Note: the PDK is modified. The flow below ran on ASAP7 with modified .lib files, in which the cells' delays, pin capacitances and power were randomly rescaled. The results are therefore not those of the original ASAP7. The other PDK files (.lef, .gds, wire RC) are unchanged.

$ cat src/rtl/div_pkg.sv
// Shared constants for the long-division sequencer: default width,
// alignment counter width and the FSM state encodings.
package div_pkg;

  localparam int DIV_SIZE    = 32;
  localparam int ALIGN_CNT_W = $clog2(DIV_SIZE);

  localparam logic [3:0] S_IDLE   = 4'd0;
  localparam logic [3:0] S_INIT   = 4'd1;
  localparam logic [3:0] S_CHECK  = 4'd2;
  localparam logic [3:0] S_ALIGN  = 4'd3;
  localparam logic [3:0] S_TEST   = 4'd4;
  localparam logic [3:0] S_SHIFT  = 4'd5;
  localparam logic [3:0] S_LATCH  = 4'd6;
  localparam logic [3:0] S_ERR    = 4'd7;
  localparam logic [3:0] S_RESULT = 4'd8;

endpackage

$ cat src/rtl/div_result_reg.sv
// Result capture/hold register: quotient, remainder and div_by_zero are
// loaded from the datapath or the zero-divisor path and held until accepted.
module div_result_reg
  import div_pkg::*;
#(
  parameter int SIZE = DIV_SIZE
) (
  input  logic            clk,
  input  logic            reset,
  input  logic            i_cap_latch,
  input  logic            i_cap_err,
  input  logic [SIZE-1:0] i_quotient,
  input  logic [SIZE-1:0] i_remainder,
  input  logic [SIZE-1:0] i_dividend,
  input  logic            i_out_ready,
  output logic            o_out_valid,
  output logic [SIZE-1:0] o_quotient,
  output logic [SIZE-1:0] o_remainder,
  output logic            o_div_by_zero
);

  logic            r_valid;
  logic [SIZE-1:0] r_quotient;
  logic [SIZE-1:0] r_remainder;
  logic            r_div_by_zero;

  // Capture on LATCH/ERR, then hold everything until the consumer takes it
  always_ff @(posedge clk or negedge reset) begin
    if (!reset) begin
      r_valid       <= 1'b0;
      r_quotient    <= {SIZE{1'b0}};
      r_remainder   <= {SIZE{1'b0}};
      r_div_by_zero <= 1'b0;
    end else if (i_cap_latch) begin
      r_valid       <= 1'b1;
      r_quotient    <= i_quotient;
      r_remainder   <= i_remainder;
      r_div_by_zero <= 1'b0;
    end else if (i_cap_err) begin
      r_valid       <= 1'b1;
      r_quotient    <= {SIZE{1'b1}};
      r_remainder   <= i_dividend;
      r_div_by_zero <= 1'b1;
    end else if (r_valid && i_out_ready) begin
      r_valid       <= 1'b0;
    end
  end

  assign o_out_valid   = r_valid;
  assign o_quotient    = r_quotient;
  assign o_remainder   = r_remainder;
  assign o_div_by_zero = r_div_by_zero;

endmodule

$ cat src/rtl/div_control.sv
// Sequencing FSM for the long-division datapath. Optional zero-divisor
// short cut is enabled by defining DIV_ZERO_DETECT_EN.
module div_control
  import div_pkg::*;
#(
  parameter int SIZE = DIV_SIZE
) (
  input  logic            clk,
  input  logic            reset,
  input  logic            start,
  output logic            in_ready,
  input  logic [SIZE-1:0] divisor_in,
  input  logic [SIZE-1:0] dividend_in,
  output logic [SIZE-1:0] op_divisor,
  output logic [SIZE-1:0] op_dividend,
  output logic            init,
  output logic            left,
  output logic            right,
  output logic            sub,
  input  logic            cnt_is_0,
  input  logic            divisor_is_0,
  input  logic            dvsr_less_than_dvnd,
  input  logic            dvsr_equal_dvnd,
  input  logic            shifted_divisor_MSB,
  input  logic [SIZE-1:0] quotient_in,
  input  logic [SIZE-1:0] remainder_in,
  output logic            busy,
  output logic            out_valid,
  input  logic            out_ready,
  output logic [SIZE-1:0] quotient,
  output logic [SIZE-1:0] remainder,
  output logic            div_by_zero
);

  localparam int              CW        = $clog2(SIZE);
  localparam logic [CW-1:0]   ALIGN_MAX = CW'(SIZE - 1);
  localparam logic [CW-1:0]   CNT_ONE   = CW'(1);

  logic [3:0]      r_state;
  logic [3:0]      w_next_state;
  logic [CW-1:0]   r_align_cnt;
  logic [SIZE-1:0] r_op_divisor;
  logic [SIZE-1:0] r_op_dividend;
  logic            r_in_ready;
  logic            r_busy;
  logic            w_accept;
  logic            w_left_ok;
  logic            w_init;
  logic            w_left;
  logic            w_right;
  logic            w_sub;
  logic            w_out_valid;

  assign w_accept  = start && r_in_ready;
  // The counter cap bounds alignment even when the divisor never overtakes the dividend
  assign w_left_ok = !shifted_divisor_MSB && dvsr_less_than_dvnd && (r_align_cnt < ALIGN_MAX);

`ifndef DIV_ZERO_DETECT_EN
  logic w_unused_div0;
  assign w_unused_div0 = divisor_is_0;
`endif

  // Next-state decode
  always_comb begin
    w_next_state = r_state;
    case (r_state)
      S_IDLE: begin
        if (w_accept) w_next_state = S_INIT;
        else          w_next_state = S_IDLE;
      end
      S_INIT:  w_next_state = S_CHECK;
      S_CHECK: begin
`ifdef DIV_ZERO_DETECT_EN
        if (divisor_is_0) w_next_state = S_ERR;
        else              w_next_state = S_ALIGN;
`else
        w_next_state = S_ALIGN;
`endif
      end
      S_ALIGN: begin
        if (w_left_ok) w_next_state = S_ALIGN;
        else           w_next_state = S_TEST;
      end
      S_TEST: begin
        if (cnt_is_0) w_next_state = S_LATCH;
        else          w_next_state = S_SHIFT;
      end
      S_SHIFT:  w_next_state = S_TEST;
      S_LATCH:  w_next_state = S_RESULT;
      S_ERR:    w_next_state = S_RESULT;
      S_RESULT: begin
        if (w_out_valid && out_ready) w_next_state = S_IDLE;
        else                          w_next_state = S_RESULT;
      end
      default:  w_next_state = S_IDLE;
    endcase
  end

  // Datapath controls follow live status, so they are decoded combinationally
  always_comb begin
    w_init  = 1'b0;
    w_left  = 1'b0;
    w_right = 1'b0;
    w_sub   = 1'b0;
    case (r_state)
      S_INIT:  w_init  = 1'b1;
      S_ALIGN: w_left  = w_left_ok;
      S_TEST:  w_sub   = dvsr_less_than_dvnd || dvsr_equal_dvnd;
      S_SHIFT: w_right = 1'b1;
      default: w_init  = 1'b0;
    endcase
  end

  // State, handshake flags, operand latch and alignment counter
  always_ff @(posedge clk or negedge reset) begin
    if (!reset) begin
      r_state       <= S_IDLE;
      r_in_ready    <= 1'b1;
      r_busy        <= 1'b0;
      r_align_cnt   <= {CW{1'b0}};
      r_op_divisor  <= {SIZE{1'b0}};
      r_op_dividend <= {SIZE{1'b0}};
    end else begin
      r_state    <= w_next_state;
      r_in_ready <= (w_next_state == S_IDLE);
      r_busy     <= (w_next_state != S_IDLE);
      if (w_accept) begin
        r_op_divisor  <= divisor_in;
        r_op_dividend <= dividend_in;
        r_align_cnt   <= {CW{1'b0}};
      end else if (w_left) begin
        r_align_cnt   <= r_align_cnt + CNT_ONE;
      end
    end
  end

  div_result_reg #(.SIZE(SIZE)) u_result (
    .clk           (clk),
    .reset         (reset),
    .i_cap_latch   (r_state == S_LATCH),
    .i_cap_err     (r_state == S_ERR),
    .i_quotient    (quotient_in),
    .i_remainder   (remainder_in),
    .i_dividend    (r_op_dividend),
    .i_out_ready   (out_ready),
    .o_out_valid   (w_out_valid),
    .o_quotient    (quotient),
    .o_remainder   (remainder),
    .o_div_by_zero (div_by_zero)
  );

  assign in_ready    = r_in_ready;
  assign busy        = r_busy;
  assign op_divisor  = r_op_divisor;
  assign op_dividend = r_op_dividend;
  assign init        = w_init;
  assign left        = w_left;
  assign right       = w_right;
  assign sub         = w_sub;
  assign out_valid   = w_out_valid;

endmodule

$ cat config.mk
export PLATFORM = asap7
export DESIGN_NAME = div_control
export DESIGN_NICKNAME = d
export VERILOG_FILES = /design/src/rtl/div_pkg.sv /design/src/rtl/div_result_reg.sv /design/src/rtl/div_control.sv
export SDC_FILE = /design/constraint.sdc
export NUM_CORES = 1
export LEC_CHECK = 0
export BC_NLDM_LIB_FILES = /design/modified/asap7sc7p5t_AO_RVT_FF_nldm_211120.lib /design/modified/asap7sc7p5t_INVBUF_RVT_FF_nldm_220122.lib /design/modified/asap7sc7p5t_OA_RVT_FF_nldm_211120.lib /design/modified/asap7sc7p5t_SIMPLE_RVT_FF_nldm_211120.lib /design/modified/asap7sc7p5t_SEQ_RVT_FF_nldm_220123.lib
export BUFFER_PORTS_ARGS = -buffer_cell BUFx4_ASAP7_75t_R
export CAP_MARGIN = 20
export CORE_ASPECT_RATIO = 1.5
export CORE_MARGIN = 0.75
export CORE_UTILIZATION = 24
export CORNER = BC
export DETAILED_ROUTE_END_ITERATION = 6
export GPL_ROUTABILITY_DRIVEN = 0
export SYNTH_ARGS = -nofsm -noshare
export SYNTH_HDL_FRONTEND = slang
export SYNTH_SLANG_ARGS = --single-unit
$ cat constraint.sdc
# times in ps, capacitances in fF
create_clock -name clk -period 160 [get_ports clk]
set_clock_uncertainty 10 [all_clocks]
set_input_delay 16 -clock clk [delete_from_list [all_inputs] [get_ports clk]]
set_output_delay 16 -clock clk [all_outputs]
set_load 1 [all_outputs]
$ cat asap7_excerpts/config.mk
# Excerpt of asap7/config.mk
# The design's config.mk overrides what is set with ?=.
export DONT_USE_CELLS          = *x1p*_ASAP7* *xp*_ASAP7*
export DONT_USE_CELLS          += SDF* ICG*
export IO_PLACER_H             ?= M4
export IO_PLACER_V             ?= M5
export PLACE_DENSITY ?= 0.60
export MIN_ROUTING_LAYER       ?= M2
export MIN_CLK_ROUTING_LAYER   ?= M4
export MAX_ROUTING_LAYER       ?= M7
$ cat asap7_excerpts/tech.lef
# Excerpt of asap7/lef/asap7_tech_1x_201209.lef
LAYER M2
  TYPE ROUTING ;
  DIRECTION HORIZONTAL ;
  WIDTH 0.018 ;
  PITCH 0.045 0.036 ;
END M2
LAYER M3
  TYPE ROUTING ;
  DIRECTION VERTICAL ;
  PITCH 0.036 ;
  WIDTH 0.018 ;
END M3
LAYER M4
  TYPE ROUTING ;
  DIRECTION HORIZONTAL ;
  PITCH 0.048 ;
  WIDTH 0.024 ;
END M4
LAYER M5
  TYPE ROUTING ;
  DIRECTION VERTICAL ;
  PITCH 0.048 ;
  WIDTH 0.024 ;
END M5
LAYER M6
  TYPE ROUTING ;
  DIRECTION HORIZONTAL ;
  PITCH 0.064 ;
  WIDTH 0.032 ;
END M6
LAYER M7
  TYPE ROUTING ;
  DIRECTION VERTICAL ;
  PITCH 0.064 ;
  WIDTH 0.032 ;
  TYPE ROUTING ;
  DIRECTION VERTICAL ;
END M7
# Excerpt of asap7/lef/asap7sc7p5t_28_R_1x_220121a.lef
SITE asap7sc7p5t
  CLASS CORE ;
  SIZE 0.054 BY 0.270 ;
END asap7sc7p5t
$ cat asap7_excerpts/setRC.tcl
# Excerpt of asap7/setRC.tcl
# kohm/um and fF/um, for estimates until the routed wires are extracted.
set_layer_rc -layer M2 -resistance 4.62311E-02 -capacitance 1.84542E-01
set_layer_rc -layer M3 -resistance 3.63251E-02 -capacitance 1.53955E-01
set_layer_rc -layer M4 -resistance 2.03083E-02 -capacitance 1.89434E-01
set_layer_rc -layer M5 -resistance 1.93005E-02 -capacitance 1.71593E-01
set_layer_rc -layer M6 -resistance 1.18619E-02 -capacitance 1.76146E-01
set_layer_rc -layer M7 -resistance 1.25311E-02 -capacitance 1.47030E-01
set_wire_rc -signal -resistance 3.23151E-02 -capacitance 1.73323E-01
set_wire_rc -clock -resistance 5.13971E-02 -capacitance 1.44549E-01
$ cat asap7_excerpts/modified/cells.lib
/* Modified .lib (not the original ASAP7 values) */
/* Excerpt of the modified library that the flow read. Cells: for some kinds of gate, the type with
   the most total area after synthesis of the first run. Some cells of the worst setup path after
   layout of the first run are included. Some of that path's arcs have their delay table, with only
   the index points near the path's slews and loads. The other tables are samples, cut to their
   first index points. Units and nominal conditions, the same in each file, are given once. Other
   cells, attributes and tables are omitted. */
/* /design/modified/asap7sc7p5t_AO_RVT_FF_nldm_211120.lib (modified) */
library (asap7sc7p5t_AO_RVT_FF_nldm_211120) {
  delay_model : table_lookup;
  capacitive_load_unit (1,ff);
  leakage_power_unit : "1pW";
  time_unit : "1ps";
  voltage_unit : "1V";
  input_threshold_pct_fall : 50;
  input_threshold_pct_rise : 50;
  nom_voltage : 0.77;
  output_threshold_pct_fall : 50;
  output_threshold_pct_rise : 50;
  slew_lower_threshold_pct_fall : 10;
  slew_lower_threshold_pct_rise : 10;
  slew_upper_threshold_pct_fall : 90;
  slew_upper_threshold_pct_rise : 90;
  lu_table_template (delay_template_7x7_x1) {
    variable_1 : input_net_transition;
    variable_2 : total_output_net_capacitance;
  }
  power_lut_template (power_template_7x7_x1) {
    variable_1 : input_transition_time;
    variable_2 : total_output_net_capacitance;
  }
  cell (AO21x1_ASAP7_75t_R) {
    area : 0.08748;
    leakage_power () {
      value : 82.0151;
    }
    pin (Y) {
      direction : output;
      function : "(A1 * A2) + (B)";
      max_capacitance : 46.08;
      timing () {
        related_pin : "A1";
        timing_sense : positive_unate;
        timing_type : combinational;
        cell_rise (delay_template_7x7_x1) {
          index_1 ("5, 10, 20");
          index_2 ("0.72, 1.44, 2.88");
          values ( \
            "7.99858, 9.47414, 12.1171", \
            "8.5681, 10.0461, 12.6855", \
            "9.51106, 11.0161, 13.6836" \
          );
        }
      }
      internal_power () {
        related_pin : "B";
        when : "(!A1 * !A2)";
        rise_power (power_template_7x7_x1) {
          index_1 ("5, 10");
          index_2 ("0.72, 1.44");
          values ( \
            "0.134528, 0.140857", \
            "0.128069, 0.133276" \
          );
        }
      }
    }
    pin (A1) {
      direction : input;
      capacitance : 0.682009;
    }
    pin (A2) {
      direction : input;
      capacitance : 0.69759;
    }
    pin (B) {
      direction : input;
      capacitance : 0.697909;
    }
  }
}
/* /design/modified/asap7sc7p5t_INVBUF_RVT_FF_nldm_220122.lib (modified) */
library (asap7sc7p5t_INVBUF_RVT_FF_nldm_211120) {
  lu_table_template (delay_template_7x7_x1) {
    variable_1 : input_net_transition;
    variable_2 : total_output_net_capacitance;
  }
  power_lut_template (power_template_7x7_x1) {
    variable_1 : input_transition_time;
    variable_2 : total_output_net_capacitance;
  }
  cell (BUFx2_ASAP7_75t_R) {
    area : 0.0729;
    leakage_power () {
      value : 190.483;
    }
    pin (Y) {
      direction : output;
      function : "A";
      max_capacitance : 92.16;
    }
    pin (A) {
      direction : input;
      capacitance : 0.738614;
    }
  }
  cell (BUFx3_ASAP7_75t_R) {
    area : 0.08748;
    pin (Y) {
      direction : output;
      function : "A";
      max_capacitance : 92.16;
      timing () {
        related_pin : "A";
        timing_sense : positive_unate;
        timing_type : combinational;
        cell_fall (delay_template_7x7_x1) {
          index_1 ("10, 20");
          index_2 ("2.88, 5.76, 11.52, 23.04");
          values ( \
            "9.39449, 11.0473, 13.9751, 19.5199", \
            "11.2736, 12.9296, 15.8651, 21.4055" \
          );
        }
      }
    }
    pin (A) {
      direction : input;
      capacitance : 0.887697;
    }
  }
  cell (BUFx4f_ASAP7_75t_R) {
    area : 0.11664;
    pin (Y) {
      direction : output;
      function : "A";
      max_capacitance : 184.32;
      timing () {
        related_pin : "A";
        timing_sense : positive_unate;
        timing_type : combinational;
        cell_rise (delay_template_7x7_x1) {
          index_1 ("5, 10, 20");
          index_2 ("2.88, 5.76");
          values ( \
            "7.52892, 8.95193", \
            "8.46424, 9.86431", \
            "10.0732, 11.4771" \
          );
        }
      }
    }
    pin (A) {
      direction : input;
      capacitance : 1.39514;
    }
  }
  cell (INVx1_ASAP7_75t_R) {
    area : 0.04374;
    leakage_power () {
      value : 48.5981;
    }
    pin (Y) {
      direction : output;
      function : "!A";
      max_capacitance : 46.08;
      timing () {
        related_pin : "A";
        timing_sense : negative_unate;
        timing_type : combinational;
        cell_rise (delay_template_7x7_x1) {
          index_1 ("5, 10, 20");
          index_2 ("0.72, 1.44");
          values ( \
            "4.16993, 5.75549", \
            "5.35659, 7.10565", \
            "7.03594, 9.35923" \
          );
        }
      }
      internal_power () {
        related_pin : "A";
        rise_power (power_template_7x7_x1) {
          index_1 ("5, 10, 20");
          index_2 ("0.72, 1.44");
          values ( \
            "0.0874238, 0.0900385", \
            "0.0841742, 0.0857478", \
            "0.0853093, 0.0859242" \
          );
        }
      }
    }
    pin (A) {
      direction : input;
      capacitance : 0.74525;
    }
  }
}
/* /design/modified/asap7sc7p5t_OA_RVT_FF_nldm_211120.lib (modified) */
library (asap7sc7p5t_OA_RVT_FF_nldm_211120) {
  lu_table_template (delay_template_7x7_x1) {
    variable_1 : input_net_transition;
    variable_2 : total_output_net_capacitance;
  }
  cell (OA21x2_ASAP7_75t_R) {
    area : 0.10206;
    leakage_power () {
      value : 209.556;
    }
    pin (Y) {
      direction : output;
      function : "(A1 * B) + (A2 * B)";
      max_capacitance : 92.16;
      timing () {
        related_pin : "A1";
        timing_sense : positive_unate;
        timing_type : combinational;
        cell_rise (delay_template_7x7_x1) {
          index_1 ("5, 10");
          index_2 ("1.44, 2.88, 5.76");
          values ( \
            "10.0993, 11.7333, 14.5323", \
            "11.0429, 12.6774, 15.4742" \
          );
        }
      }
    }
    pin (A1) {
      direction : input;
      capacitance : 0.568888;
    }
    pin (A2) {
      direction : input;
      capacitance : 0.596611;
    }
    pin (B) {
      direction : input;
      capacitance : 0.585415;
    }
  }
}
/* /design/modified/asap7sc7p5t_SIMPLE_RVT_FF_nldm_211120.lib (modified) */
library (asap7sc7p5t_SIMPLE_RVT_FF_nldm_250407) {
  lu_table_template (delay_template_7x7) {
    variable_1 : input_net_transition;
    variable_2 : total_output_net_capacitance;
  }
  cell (AND2x2_ASAP7_75t_R) {
    area : 0.08748;
    pin (Y) {
      direction : output;
      function : "(A * B)";
      max_capacitance : 92.16;
      timing () {
        related_pin : "A";
        timing_sense : positive_unate;
        timing_type : combinational;
        cell_rise (delay_template_7x7) {
          index_1 ("5, 10, 20");
          index_2 ("1.44, 2.88, 5.76");
          values ( \
            "12.3142, 14.4228, 18.0601", \
            "13.1362, 15.2427, 18.8752", \
            "14.6031, 16.7208, 20.364" \
          );
        }
      }
    }
    pin (A) {
      direction : input;
      capacitance : 0.62208;
    }
    pin (B) {
      direction : input;
      capacitance : 0.634712;
    }
  }
  cell (AND3x1_ASAP7_75t_R) {
    area : 0.08748;
    cell_leakage_power : 124.451;
    leakage_power () {
      value : 124.451;
    }
    pin (Y) {
      direction : output;
      function : "(A * B * C)";
      max_capacitance : 46.08;
    }
    pin (A) {
      direction : input;
      capacitance : 0.718654;
    }
    pin (B) {
      direction : input;
      capacitance : 0.673692;
    }
    pin (C) {
      direction : input;
      capacitance : 0.709959;
    }
  }
  cell (AND5x2_ASAP7_75t_R) {
    area : 0.2916;
    pin (Y) {
      direction : output;
      function : "(A * B * C * D * E)";
      max_capacitance : 368.64;
      timing () {
        related_pin : "A";
        timing_sense : positive_unate;
        timing_type : combinational;
        cell_rise (delay_template_7x7) {
          index_1 ("5, 10");
          index_2 ("5.76, 11.52, 23.04");
          values ( \
            "24.3985, 32.0185, 45.5987", \
            "25.3899, 33.0243, 46.5948" \
          );
        }
      }
    }
    pin (A) {
      direction : input;
      capacitance : 1.19529;
    }
    pin (B) {
      direction : input;
      capacitance : 1.14246;
    }
    pin (C) {
      direction : input;
      capacitance : 1.17743;
    }
    pin (D) {
      direction : input;
      capacitance : 1.1408;
    }
    pin (E) {
      direction : input;
      capacitance : 1.12791;
    }
  }
  cell (NAND2x1_ASAP7_75t_R) {
    area : 0.08748;
    cell_leakage_power : 138.013;
    leakage_power () {
      value : 138.013;
    }
    pin (Y) {
      direction : output;
      function : "(!A) + (!B)";
      max_capacitance : 46.08;
      timing () {
        related_pin : "A";
        timing_sense : negative_unate;
        timing_type : combinational;
        cell_rise (delay_template_7x7) {
          index_1 ("5, 10, 20");
          index_2 ("0.72, 1.44, 2.88");
          values ( \
            "4.49787, 5.65918, 7.91659", \
            "5.44851, 6.61676, 8.88954", \
            "7.13069, 8.52072, 10.8831" \
          );
        }
      }
    }
    pin (A) {
      direction : input;
      capacitance : 1.17609;
    }
    pin (B) {
      direction : input;
      capacitance : 1.1778;
    }
  }
  cell (NOR2x1_ASAP7_75t_R) {
    area : 0.08748;
    cell_leakage_power : 93.122;
    leakage_power () {
      value : 93.122;
    }
    pin (Y) {
      direction : output;
      function : "(!A * !B)";
      max_capacitance : 46.08;
    }
    pin (A) {
      direction : input;
      capacitance : 1.38359;
    }
    pin (B) {
      direction : input;
      capacitance : 1.40232;
    }
  }
  cell (NOR2x2_ASAP7_75t_R) {
    area : 0.1458;
    pin (Y) {
      direction : output;
      function : "(!A * !B)";
      max_capacitance : 92.16;
      timing () {
        related_pin : "A";
        timing_sense : negative_unate;
        timing_type : combinational;
        cell_rise (delay_template_7x7) {
          index_1 ("5, 10");
          index_2 ("1.44, 2.88, 5.76");
          values ( \
            "5.94184, 7.61937, 10.8949", \
            "6.9874, 8.72332, 12.0188" \
          );
        }
      }
    }
    pin (A) {
      direction : input;
      capacitance : 2.67755;
    }
    pin (B) {
      direction : input;
      capacitance : 2.82776;
    }
  }
  cell (OR3x1_ASAP7_75t_R) {
    area : 0.08748;
    cell_leakage_power : 147.798;
    leakage_power () {
      value : 147.798;
    }
    pin (Y) {
      direction : output;
      function : "(A) + (B) + (C)";
      max_capacitance : 46.08;
      timing () {
        related_pin : "A";
        timing_sense : positive_unate;
        timing_type : combinational;
        cell_rise (delay_template_7x7) {
          index_1 ("5, 10, 20");
          index_2 ("0.72, 1.44, 2.88");
          values ( \
            "5.39219, 6.51569, 8.62153", \
            "6.15179, 7.27672, 9.3866", \
            "7.18934, 8.33047, 10.4693" \
          );
        }
      }
    }
    pin (A) {
      direction : input;
      capacitance : 0.764823;
    }
    pin (B) {
      direction : input;
      capacitance : 0.717429;
    }
    pin (C) {
      direction : input;
      capacitance : 0.756134;
    }
  }
  cell (TIEHIx1_ASAP7_75t_R) {
    area : 0.04374;
    cell_leakage_power : 1.02052;
    leakage_power () {
      value : 1.02052;
    }
    pin (H) {
      direction : output;
      function : "1";
    }
  }
}
/* /design/modified/asap7sc7p5t_SEQ_RVT_FF_nldm_220123.lib (modified) */
library (asap7sc7p5t_SEQ_RVT_FF_nldm_220123) {
  lu_table_template (delay_template_7x7) {
    variable_1 : input_net_transition;
    variable_2 : total_output_net_capacitance;
  }
  power_lut_template (passive_power_template_7x1) {
    variable_1 : input_transition_time;
  }
  cell (DFFASRHQNx1_ASAP7_75t_R) {
    area : 0.37908;
    leakage_power () {
      value : 333.674;
    }
    pin (QN) {
      direction : output;
      function : "IQN";
      max_capacitance : 46.08;
      timing () {
        related_pin : "CLK";
        timing_sense : non_unate;
        timing_type : rising_edge;
        cell_fall (delay_template_7x7) {
          index_1 ("5, 10");
          index_2 ("1.44, 2.88, 5.76");
          values ( \
            "30.3305, 35.0675, 42.2924", \
            "31.4834, 36.2209, 43.4437" \
          );
        }
      }
    }
    pin (CLK) {
      direction : input;
      capacitance : 0.639003;
      internal_power () {
        when : "(!D * !RESETN * !SETN * !QN)";
        rise_power (passive_power_template_7x1) {
          index_1 ("5, 10");
          values ( \
            "0.270945, 0.267025" \
          );
        }
      }
    }
    pin (D) {
      direction : input;
      capacitance : 0.791755;
    }
    pin (RESETN) {
      direction : input;
      capacitance : 1.01969;
    }
    pin (SETN) {
      direction : input;
      capacitance : 1.47886;
    }
    ff (IQN,IQNN) {
      clear : "!SETN";
      clocked_on : "CLK";
      next_state : "!D";
      preset : "!RESETN";
    }
  }
}
The following results are with the modified .lib, not the original.
Word level (Yosys, flattened, before mapping):

Index checks and enable logic that the tools add are counted.

* multiplexer cells: 20
* eq/ne operators: 8
* add/subtract/negate cells: 1
* reductions and logical operators: 13
* magnitude comparators: 1

Operators by type and width (number)
* $mux W32: 4
* $pmux W4 S8: 1
* $eq A4 B3 Y1 const B: 4
* $mux W1: 10
* $mux W5: 2
* $eq A4 B2 Y1 const B: 2
* $logic_not A4 Y1: 2
* $add A5 B1 Y5 const B: 1
* $lt A5 B5 Y1 const B: 1
* $eq A4 B1 Y1 const B: 1
* $eq A4 B4 Y1 const B: 1
* $logic_and A1 B1 Y1: 4
* $mux W4: 1
* $reduce_bool A2 Y1: 2
* $reduce_bool A4 Y1: 1
* $mux W3: 1
* $reduce_bool A3 Y1: 1
* $mux W2: 1
* $reduce_or A2 Y1: 1
* $logic_not A1 Y1: 1
* $logic_or A1 B1 Y1: 1

* bits in registers: 141
* bits of input ports: 137

Depth between registers and ports, before layout:

Gate-level depths: netlist of the first run.

* word-level depth: 6
* mapped depth: 7
* depth with buffers taken out: 5

Modules after synthesis:

From an unflattened synthesis of the first run, not the netlist that was laid out.

* cells, all modules: 707
* area total of the unflattened synthesis: 98.750 sq um

By module, submodules not included
* div_control: times used 1, cells each 353, area each 50.039 sq um
* div_result_reg: times used 1, cells each 354, area each 48.712 sq um

Least setup slack after synthesis of the first run:

No wires, ideal clock.

* path type: register to register
* start: register r_state[1]
* end: register r_align_cnt[2]
* path slack: 32.1 ps
* required time: 139.1 ps
* stages on the path, launching flop included: 6
* arrival time: 107.1 ps
* path through: DFFASRHQNx1 BUFx12f NOR2x2 AND5x2 AND4x1 OA21x2

* cells in the longest elaborated chain, start to end: 3

RTL lines
* start, declared: line div_control.sv:39 `logic [3:0] r_state;`
* start signal, assigned: line div_control.sv:124 `r_state <= w_next_state;`
* $eq A4 B2 Y1: line div_control.sv:105 `case (r_state)`
* $mux W1: line div_control.sv:105
* $reduce_bool A2 Y1 (no line)
* end signal, assigned: line div_control.sv:120 `r_align_cnt <= {CW{1'b0}};`
* end signal, assigned: line div_control.sv:130 `r_align_cnt <= {CW{1'b0}};`
* end signal, assigned: line div_control.sv:132 `r_align_cnt <= r_align_cnt + CNT_ONE;`
* end, declared: line div_control.sv:41 `logic [CW-1:0] r_align_cnt;`

No other way between the ends.
A chain may end at the register's enable or synchronous reset.

Final worst setup path of the first run:

* start: register r_state[1]
* end: output port left

* cells in the longest elaborated chain, start to end: 2

RTL lines
* $eq A4 B2 Y1: line div_control.sv:105
* $mux W1: line div_control.sv:105
* end, declared: line div_control.sv:17 `output logic left,`

No other way between the ends.

Use of the excerpt's cells after synthesis of the first run:

Cells by type
* DFFASRHQNx1: number 141, area of all instances 53.450 sq um
* INVx1: number 139, area of all instances 6.080 sq um
* AO21x1: number 69, area of all instances 6.036 sq um
* AND3x1: number 66, area of all instances 5.774 sq um
* OA21x2: number 39, area of all instances 3.980 sq um
* NAND2x1: number 37, area of all instances 3.237 sq um
* BUFx2: number 42, area of all instances 3.062 sq um
* OR3x1: number 35, area of all instances 3.062 sq um
* NOR2x1: number 5, area of all instances 0.437 sq um
* AND5x2: number 1, area of all instances 0.292 sq um
* AND2x2: number 3, area of all instances 0.262 sq um
* BUFx3: number 3, area of all instances 0.262 sq um
* NOR2x2: number 1, area of all instances 0.146 sq um
* TIEHIx1: number 1, area of all instances 0.044 sq um
* other types (20): number 94, area of all instances 11.285 sq um
* total: number 676, area of all instances 97.409 sq um

Cell delays on the worst setup path of the routed design of the first run:

Loads are pin plus wire capacitance. Wire resistance can move a delay away from a plain table lookup.

* path type: register to output
* clock arrival at the launching flip-flop: 39.0 ps

Arcs
* DFFASRHQNx1: arc CLK->QN, edge in and out rise->fall, input wire delay 0.0 ps, input slew 6.5 ps, output load 1.87 fF, cell delay 32.0 ps
* BUFx3: arc A->Y, edge in and out fall->fall, input wire delay 0.1 ps, input slew 16.4 ps, output load 6.18 fF, cell delay 12.0 ps
* NOR2x2: arc A->Y, edge in and out fall->rise, input wire delay 1.3 ps, input slew 9.8 ps, output load 2.04 fF, cell delay 7.6 ps
* AND5x2: arc A->Y, edge in and out rise->rise, input wire delay 0.1 ps, input slew 9.0 ps, output load 3.23 fF, cell delay 21.7 ps
* AND2x2: arc A->Y, edge in and out rise->rise, input wire delay 0.5 ps, input slew 14.7 ps, output load 1.57 fF, cell delay 14.0 ps
* BUFx4f: arc A->Y, edge in and out rise->rise, input wire delay 0.2 ps, input slew 7.6 ps, output load 1.64 fF, cell delay 7.3 ps

* arrival time: 136.0 ps
* required time: 134.0 ps
* path slack: -2.0 ps

The following results are with the modified .lib, not the original.
==> run summary, run 1 <==
Routed len/inst - 1.831 um
Fill cells - 1846
Remaining DRCs - 0
Syn avg cell area - 0.1441 um2
Nets - 1650
Routing usage on M2 - 0.1514
Crit path kind - reg2out
Slew @ Worst Pin - 139.6 ps
Cells along the critical path - BUFx3, NOR2x2, AND5x2, AND2x2, BUFx4f
Area of the die - 469.8 um2
Worst path depth - 5
Initial DRC count - 127
Worst setup EP type - output pin
First-pass iteration count of the detailed router - 3
Max-cap violations - 0
Peak supply drop - 0.02051 V
R2r worst-path depth - 10
Slowest-stage cell, CP - DFFASRHQNx1
Seq/Total Area, Yosys - 0.5487
Syn. warnings - 1
Worst r2r src - r_state[1]
Mapped Cells - 676
CP Max Fanout - 4
Final WS setup - -2.020 ps
Final setup vio count - 1
Crit path DAT - 136 ps
Worst-path clk slew - 7 ps
Row count - 91
M4 GRT Util - 0.03297
Fin util - 0.4355
Synth async-reset ratio - 1.000
Gr ovfl total - 0
Most common cell after layout, fill and taps aside - BUFx2
Vias per inst - 5.677
Clk buf depth - 2
Initial Utilization - 0.2415
Period utilization - 1.013
GR peak layer - M3
CTS root buffer - BUFx8
Fmax - 6.172 GHz
Final Max Slew Viols - 0
Tot Pwr - 7508 uW
Status - finished, violations left
CTS tree - done
Largest net degree at the start of global routing - 39
Min Tclk post-route - 162.0 ps
Slew HR - 0.5637
Hpwl dp - 1989 um
Commonest cells after routing, fill and taps aside - BUFx2 (413), BUFx4 (269), DFFASRHQNx1 (141), TIEHIx1 (141), INVx1 (139)
Worst R2R End - u_result.o_quotient[10]
I/O pin total - 273
Drt total wl - 3127 um
Chip width - 17.95 um
Clock Latency Late Sink - 42 ps
Worst Path Buf+Inv - 2
Cell family with most CP delay - simple AND/OR/NAND/NOR gates
Total track usage - 0.07730
Count of input and output buffers - 271
CP required - 134 ps
Power density over cell area - 42740 mW/mm2
Synth Register Bits - 141
Vias - 9696
R2R Setup Slk - 5 ps
P_leak - 0.1958 uW
Mapped Area - 97.41 um2
First-pass GRT wire length - 4538 um
Area grow syn2layout - 80.35%
Hold WC Path Type - in2reg
Ys flop type - DFFASRHQNx1
Placeable Area - 403.3 um2
Violated checks - setup timing
Fin. Hold Viols - 0
M3 GRT Util - 0.1652
Unrepaired setup endpoints after global routing - yes
Die H - 26.17 um
CTS Buf Count - 17
Start point of the critical path - r_state[1]
CTS H-tree depth - 4
Worst Setup EP - left
DRT antenna net count - 0
Critical Path Max Stage Delay - 32 ps
Worst setup SP type - flop
Count of cell types in the netlist - 34
Clock Sinks - 141
Ant diodes - 0
Number of global-route vias before repair - 8755
Layout cell share with drive strength beyond 1 - 0.5564
per-stage QoR:
stage	TNS [ps]	instance area (um2)	setup WS (ps)	hold slack (ps)	instances
6_report	-2.020	175.7	-2.020	1.538	1708
3_5_place_dp	0	135.6	19.98	12.89	1250
2_1_floorplan	0	103.5	32.07	-13.34	816
5_1_grt	-6.957	175.7	-5.701	1.361	1708
3_3_place_gp	0	135.6	20.93	12.41	1250
4_1_cts	-2.853	164.0	-2.853	-17.68	1552
cell families after synthesis:
group | synth area share
and+or+nand+nor | 0.1519
AOI/OAI and AO/OA | 0.1911
buffers and inverters | 0.1078
DFF | 0.5487
other | 0.0004490
cell type report:
type | instances | area [um2] | share of cell area
Clock buffer | 29 | 8.077 | 0.04598
Clock inverter | 3 | 0.2770 | 0.001577
Inverter | 143 | 6.488 | 0.03693
Multi-Input combinational cell | 342 | 33.53 | 0.1909
Sequential cell | 141 | 53.45 | 0.3043
Tap cell | 182 | 5.307 | 0.03021
Tie cell | 141 | 6.167 | 0.03511
Timing Repair Buffer | 726 | 62.29 | 0.3546
Timing Repair inverter | 1 | 0.08748 | 0.0004980
worst register-to-register path: stages (launching register included):
cell and delay (ps):
DFFASRHQNx1 32, BUFx3 12, BUFx6f 8, BUFx3 7
BUFx3 9, OR3x1 16, BUFx10 12, OR3x1 22
BUFx2 8, OA21x2 7, BUFx2 8
sequential cells by signal, summed over array words and instances, names as in the netlist:
signal and cells:
op_dividend 32, op_divisor 32, u_result.o_quotient 32, u_result.o_remainder 32, r_align_cnt 5, r_state 4
busy 1, in_ready 1, u_result.o_div_by_zero 1, u_result.o_out_valid 1
routing by layer:
layer  vias up  wire length (um)
M1        3728                 -
M2        5193              1022
M3         636              1655
M4         137               326
M5           2               123
M6           0                 0
M7           -                 0
power breakdown:
| group | leakage [uW] | internal (uW) | total (uW) | switching, uW |
|---|---|---|---|---|
| Combinational | 0.149 | 1760 | 3580 | 1820 |
| Clock | 0.0179 | 1010 | 1780 | 770 |
| Sequential | 0.0291 | 1820 | 2150 | 326 |
synthesized netlist by cell type (2+ instances only):
library cell | number | area share
OAI21x1 | 3 | 0.0036
AO21x1 | 69 | 0.062
BUFx2 | 42 | 0.031
OR3x1 | 35 | 0.031
OR4x2 | 2 | 0.0024
BUFx6f | 2 | 0.0030
OA21x2 | 39 | 0.041
DFFASRHQNx1 | 141 | 0.55
AND3x2 | 2 | 0.0021
AOI21x1 | 32 | 0.038
AND2x2 | 3 | 0.0027
INVx1 | 139 | 0.062
NOR2x1 | 5 | 0.0045
OA211x2 | 34 | 0.041
NAND2x1 | 37 | 0.033
AND3x1 | 66 | 0.059
BUFx3 | 3 | 0.0027
AND4x2 | 2 | 0.0024
AND4x1 | 2 | 0.0021
OR4x1 | 2 | 0.0021
INVx2 | 2 | 0.0012
OR5x1 | 2 | 0.0024
worst min-delay path by stage:
stage	start	depth (start not counted)	to
floorplan	reset	0	in_ready
global placement	out_ready	2	u_result.o_out_valid
detailed placement	out_ready	2	u_result.o_out_valid
CTS	dividend_in[22]	3	op_dividend[22]
global route	cnt_is_0	5	r_state[1]
finish	cnt_is_0	5	r_state[1]
what timing repair did:
action,in CTS,in global routing
hold buffers,261,152
hold endpoints to repair,242,58
gates cloned,1,1
resized for setup,10,6
setup endpoints to repair,4,10
setup buffers,9,3
pin swaps,4,3
Note: power is estimated with default switching activity, not from simulation.
==> inputs of run 2 (changes only) <==
- SETUP_SLACK_MARGIN: not set -> 40.0
The following results are with the modified .lib, not the original.
==> run 2 against run 1 <==
Net effect:
- the flow still finishes with violations (setup timing)
- largest power group unchanged
- critical endpoint unchanged
- final cell count grew 5.6%
- largest cell class unchanged
- clock-buffer cell count shrank 8
- core utilization grew 4.3 points
==> run summary, run 2 (synthesis results as in run 1) <==
Hold path cells - 6 (+1)
Worst setup SP type - flop
Row count - 91 (unchanged)
M4 WL - 366 um (+12%)
Ant diodes - 0 (unchanged)
Hpwl dp - 2038 um (+2.5%)
Max-cap violations - 0 (unchanged)
Final setup vio count - 2 (+1)
Final Max Slew Viols - 0 (unchanged)
Worst R2R End - u_result.o_remainder[5]
Violated checks - setup timing
Combinational fraction of design power - 0.553 (+0.076)
CTS H-tree depth - 4 (unchanged)
Layout cell share with drive strength beyond 1 - 0.5943 (+0.03797)
R2R Setup Slk - 8 ps (+2 ps)
Initial DRC count - 178 (+40%)
Peak supply drop - 0.01392 V (-32%)
Start point of the critical path - r_state[0]
Clk network pwr share - 0.190 (-0.046)
Remaining DRCs - 0 (unchanged)
I/O pin total - 273 (unchanged)
Cell internal pwr - 4970 uW (+8.3%)
Clk buf depth - 2 (unchanged)
Final WS setup - -3.435 ps (-1.416 ps)
Die H - 26.17 um (unchanged)
Fmax - 6.119 GHz (-0.87%)
Worst hold endpoint - u_result.o_remainder[24]
Commonest cells after routing, fill and taps aside - BUFx2 (399), BUFx4 (208), DFFASRHQNx1 (141), TIEHIx1 (141), INVx1 (135)
Slew HR - 0.8240 (+0.2603)
Cell family with most CP delay - simple AND/OR/NAND/NOR gates
Worst setup EP type - output pin
Wire length on M2 - 1228 um (+20%)
Worst Path Buf+Inv - 2 (unchanged)
DRT antenna net count - 0 (unchanged)
Area grow syn2layout - 98.29%
Most common cell after layout, fill and taps aside - BUFx2
Largest net degree at the start of global routing - 37 (-5.1%)
Total track usage - 0.08316 (+0.005857)
CTS Buf Count - 17 (unchanged)
Number of global-route vias before repair - 9228 (+5.4%)
DR WL M3 - 1926 um (+16%)
Cells along the critical path - BUFx10, NOR2x2, AND5x2, AND2x4, BUFx6f
Drt total wl - 3655 um (+17%)
Count of input and output buffers - 271 (unchanged)
Unrepaired setup endpoints after global routing - yes
Clock Latency Late Sink - 41 ps (about the same)
CTS tree - done
Sw Pwr - 3338 uW (+14%)
Hold WC Path Type - in2reg
Switching Fraction - 0.4018 (+0.01330)
CTS root buffer - BUFx8
Power density over cell area - 43010 mW/mm2 (+0.64%)
Reg power frac - 0.257 (-0.029)
P_leak - 0.2376 uW (+21%)
Critical Path Max Stage Delay - 35 ps (+3 ps)
Placeable Area - 403.3 um2 (unchanged)
Min Tclk post-route - 163.4 ps (+1.416 ps)
Vias per inst - 5.809 (+2.3%)
Initial Utilization - 0.2415 (unchanged)
Area of the die - 469.8 um2 (unchanged)
Final hold slack - 1.923 ps (+0.3850 ps)
CP Max Fanout - 4 (unchanged)
Crit path DAT - 137 ps (about the same)
Fin. Hold Viols - 0 (unchanged)
Worst-path clk slew - 8 ps (+2 ps)
Status - finished, violations left
Worst r2r src - r_state[3]
Clock Sinks - 141 (unchanged)
Vias - 10.48k (+8.1%)
Nets - 1746 (+5.8%)
CP required - 134 ps (about the same)
First-pass GRT wire length - 4859 um (+7.1%)
Slew @ Worst Pin - 56.32 ps (-83.30 ps)
Fin util - 0.4789 (+0.04334)
Chip width - 17.95 um (unchanged)
First-pass iteration count of the detailed router - 4 (+1)
Worst hold start - remainder_in[24]
R2r worst-path depth - 10 (unchanged)
Period utilization - 1.021 (+0.008847)
Slowest-stage cell, CP - DFFASRHQNx1
Routed len/inst - 2.026 um (+11%)
Gr ovfl total - 0 (unchanged)
Crit path kind - reg2out
Pre-CTS WS - 25.59 ps (+5.607 ps)
run 2: cell types whose count changed in the layout (fill, tap and decap cells not counted), sizes merged:
cell     previous run  this run
BUF               755       842
INV               147       152
CKINVDC             0         3
AND3               68        69
run 2: routing by layer:
metal	vias to the layer above	part of all wire	global-route usage
M1	3922	-	-
M2	5649	0.34	0.1674
M3	754	0.53	0.1778
M4	155	0.10	0.03196
M5	0	0.037	0.02743
M6	0	0	0
M7	-	0	0
run 2: how the worst max path moves through the flow:
stage | end | slack [ps] | cells past startpoint
floorplan | in_ready | 37 | 4
global placement | in_ready | 26 | 5
detailed placement | u_result.o_quotient[26] | 26 | 4
CTS | left | -7 | 5
global route | left | -10 | 5
finish | left | -3 | 5
run 2: worst reg2reg max path: stages, from the launching register on:
cell	delay (ps)
DFFASRHQNx1	29
BUFx5	13
BUFx6f	9
BUFx6f	6
BUFx6f	6
INVx3	3
OR3x2	18
BUFx6f	10
BUFx12f	8
BUFx12f	11
AOI21x1	13
run 2: through the flow:
step / cells / setup TNS [ps] / power, uW / instance area (um2)
after global placement: 1249 / 0 / 5292 / 135.7
after detailed placement: 1249 / 0 / 5306 / 135.7
after global routing: 1804 / -21.77 / 8594 / 193.2
after CTS: 1606 / -12.57 / 7559 / 171.8
after floorplan: 816 / 0 / 4067 / 103.7
final: 1804 / -4.821 / 8308 / 193.2
run 2: repair_timing:
action	4_1_cts	5_1_grt
endpoints found under the hold margin	238	127
gates resized for setup	118	177
pin swaps	14	87
gates cloned	12	18
hold buffers	268	132
setup endpoints to repair	139	205
setup buffers	45	48
run 2: final cells by class:
cell class                      count  area, um2
Tie cell                          141      6.167
Clock buffer                       21      6.007
Timing Repair Buffer              821      79.07
Sequential cell                   141      53.45
Multi-Input combinational cell    343      34.74
Fill cell                        1746      210.2
Timing Repair inverter              1     0.1166
Inverter                          143      6.590
Clock inverter                     11      1.706
Tap cell                          182      5.307
run 2: power groups by stage:
| stage | Combinational, uW | Clock, uW | Sequential [uW] |
|---|---|---|---|
| 6_report | 4600 | 1580 | 2130 |
| 5_1_grt | 4790 | 1650 | 2160 |
| 4_1_cts | 3820 | 1610 | 2140 |
| 3_5_place_dp | 3140 | 0 | 2170 |
| 3_3_place_gp | 3130 | 0 | 2160 |
| 2_1_floorplan | 1950 | 0 | 2120 |
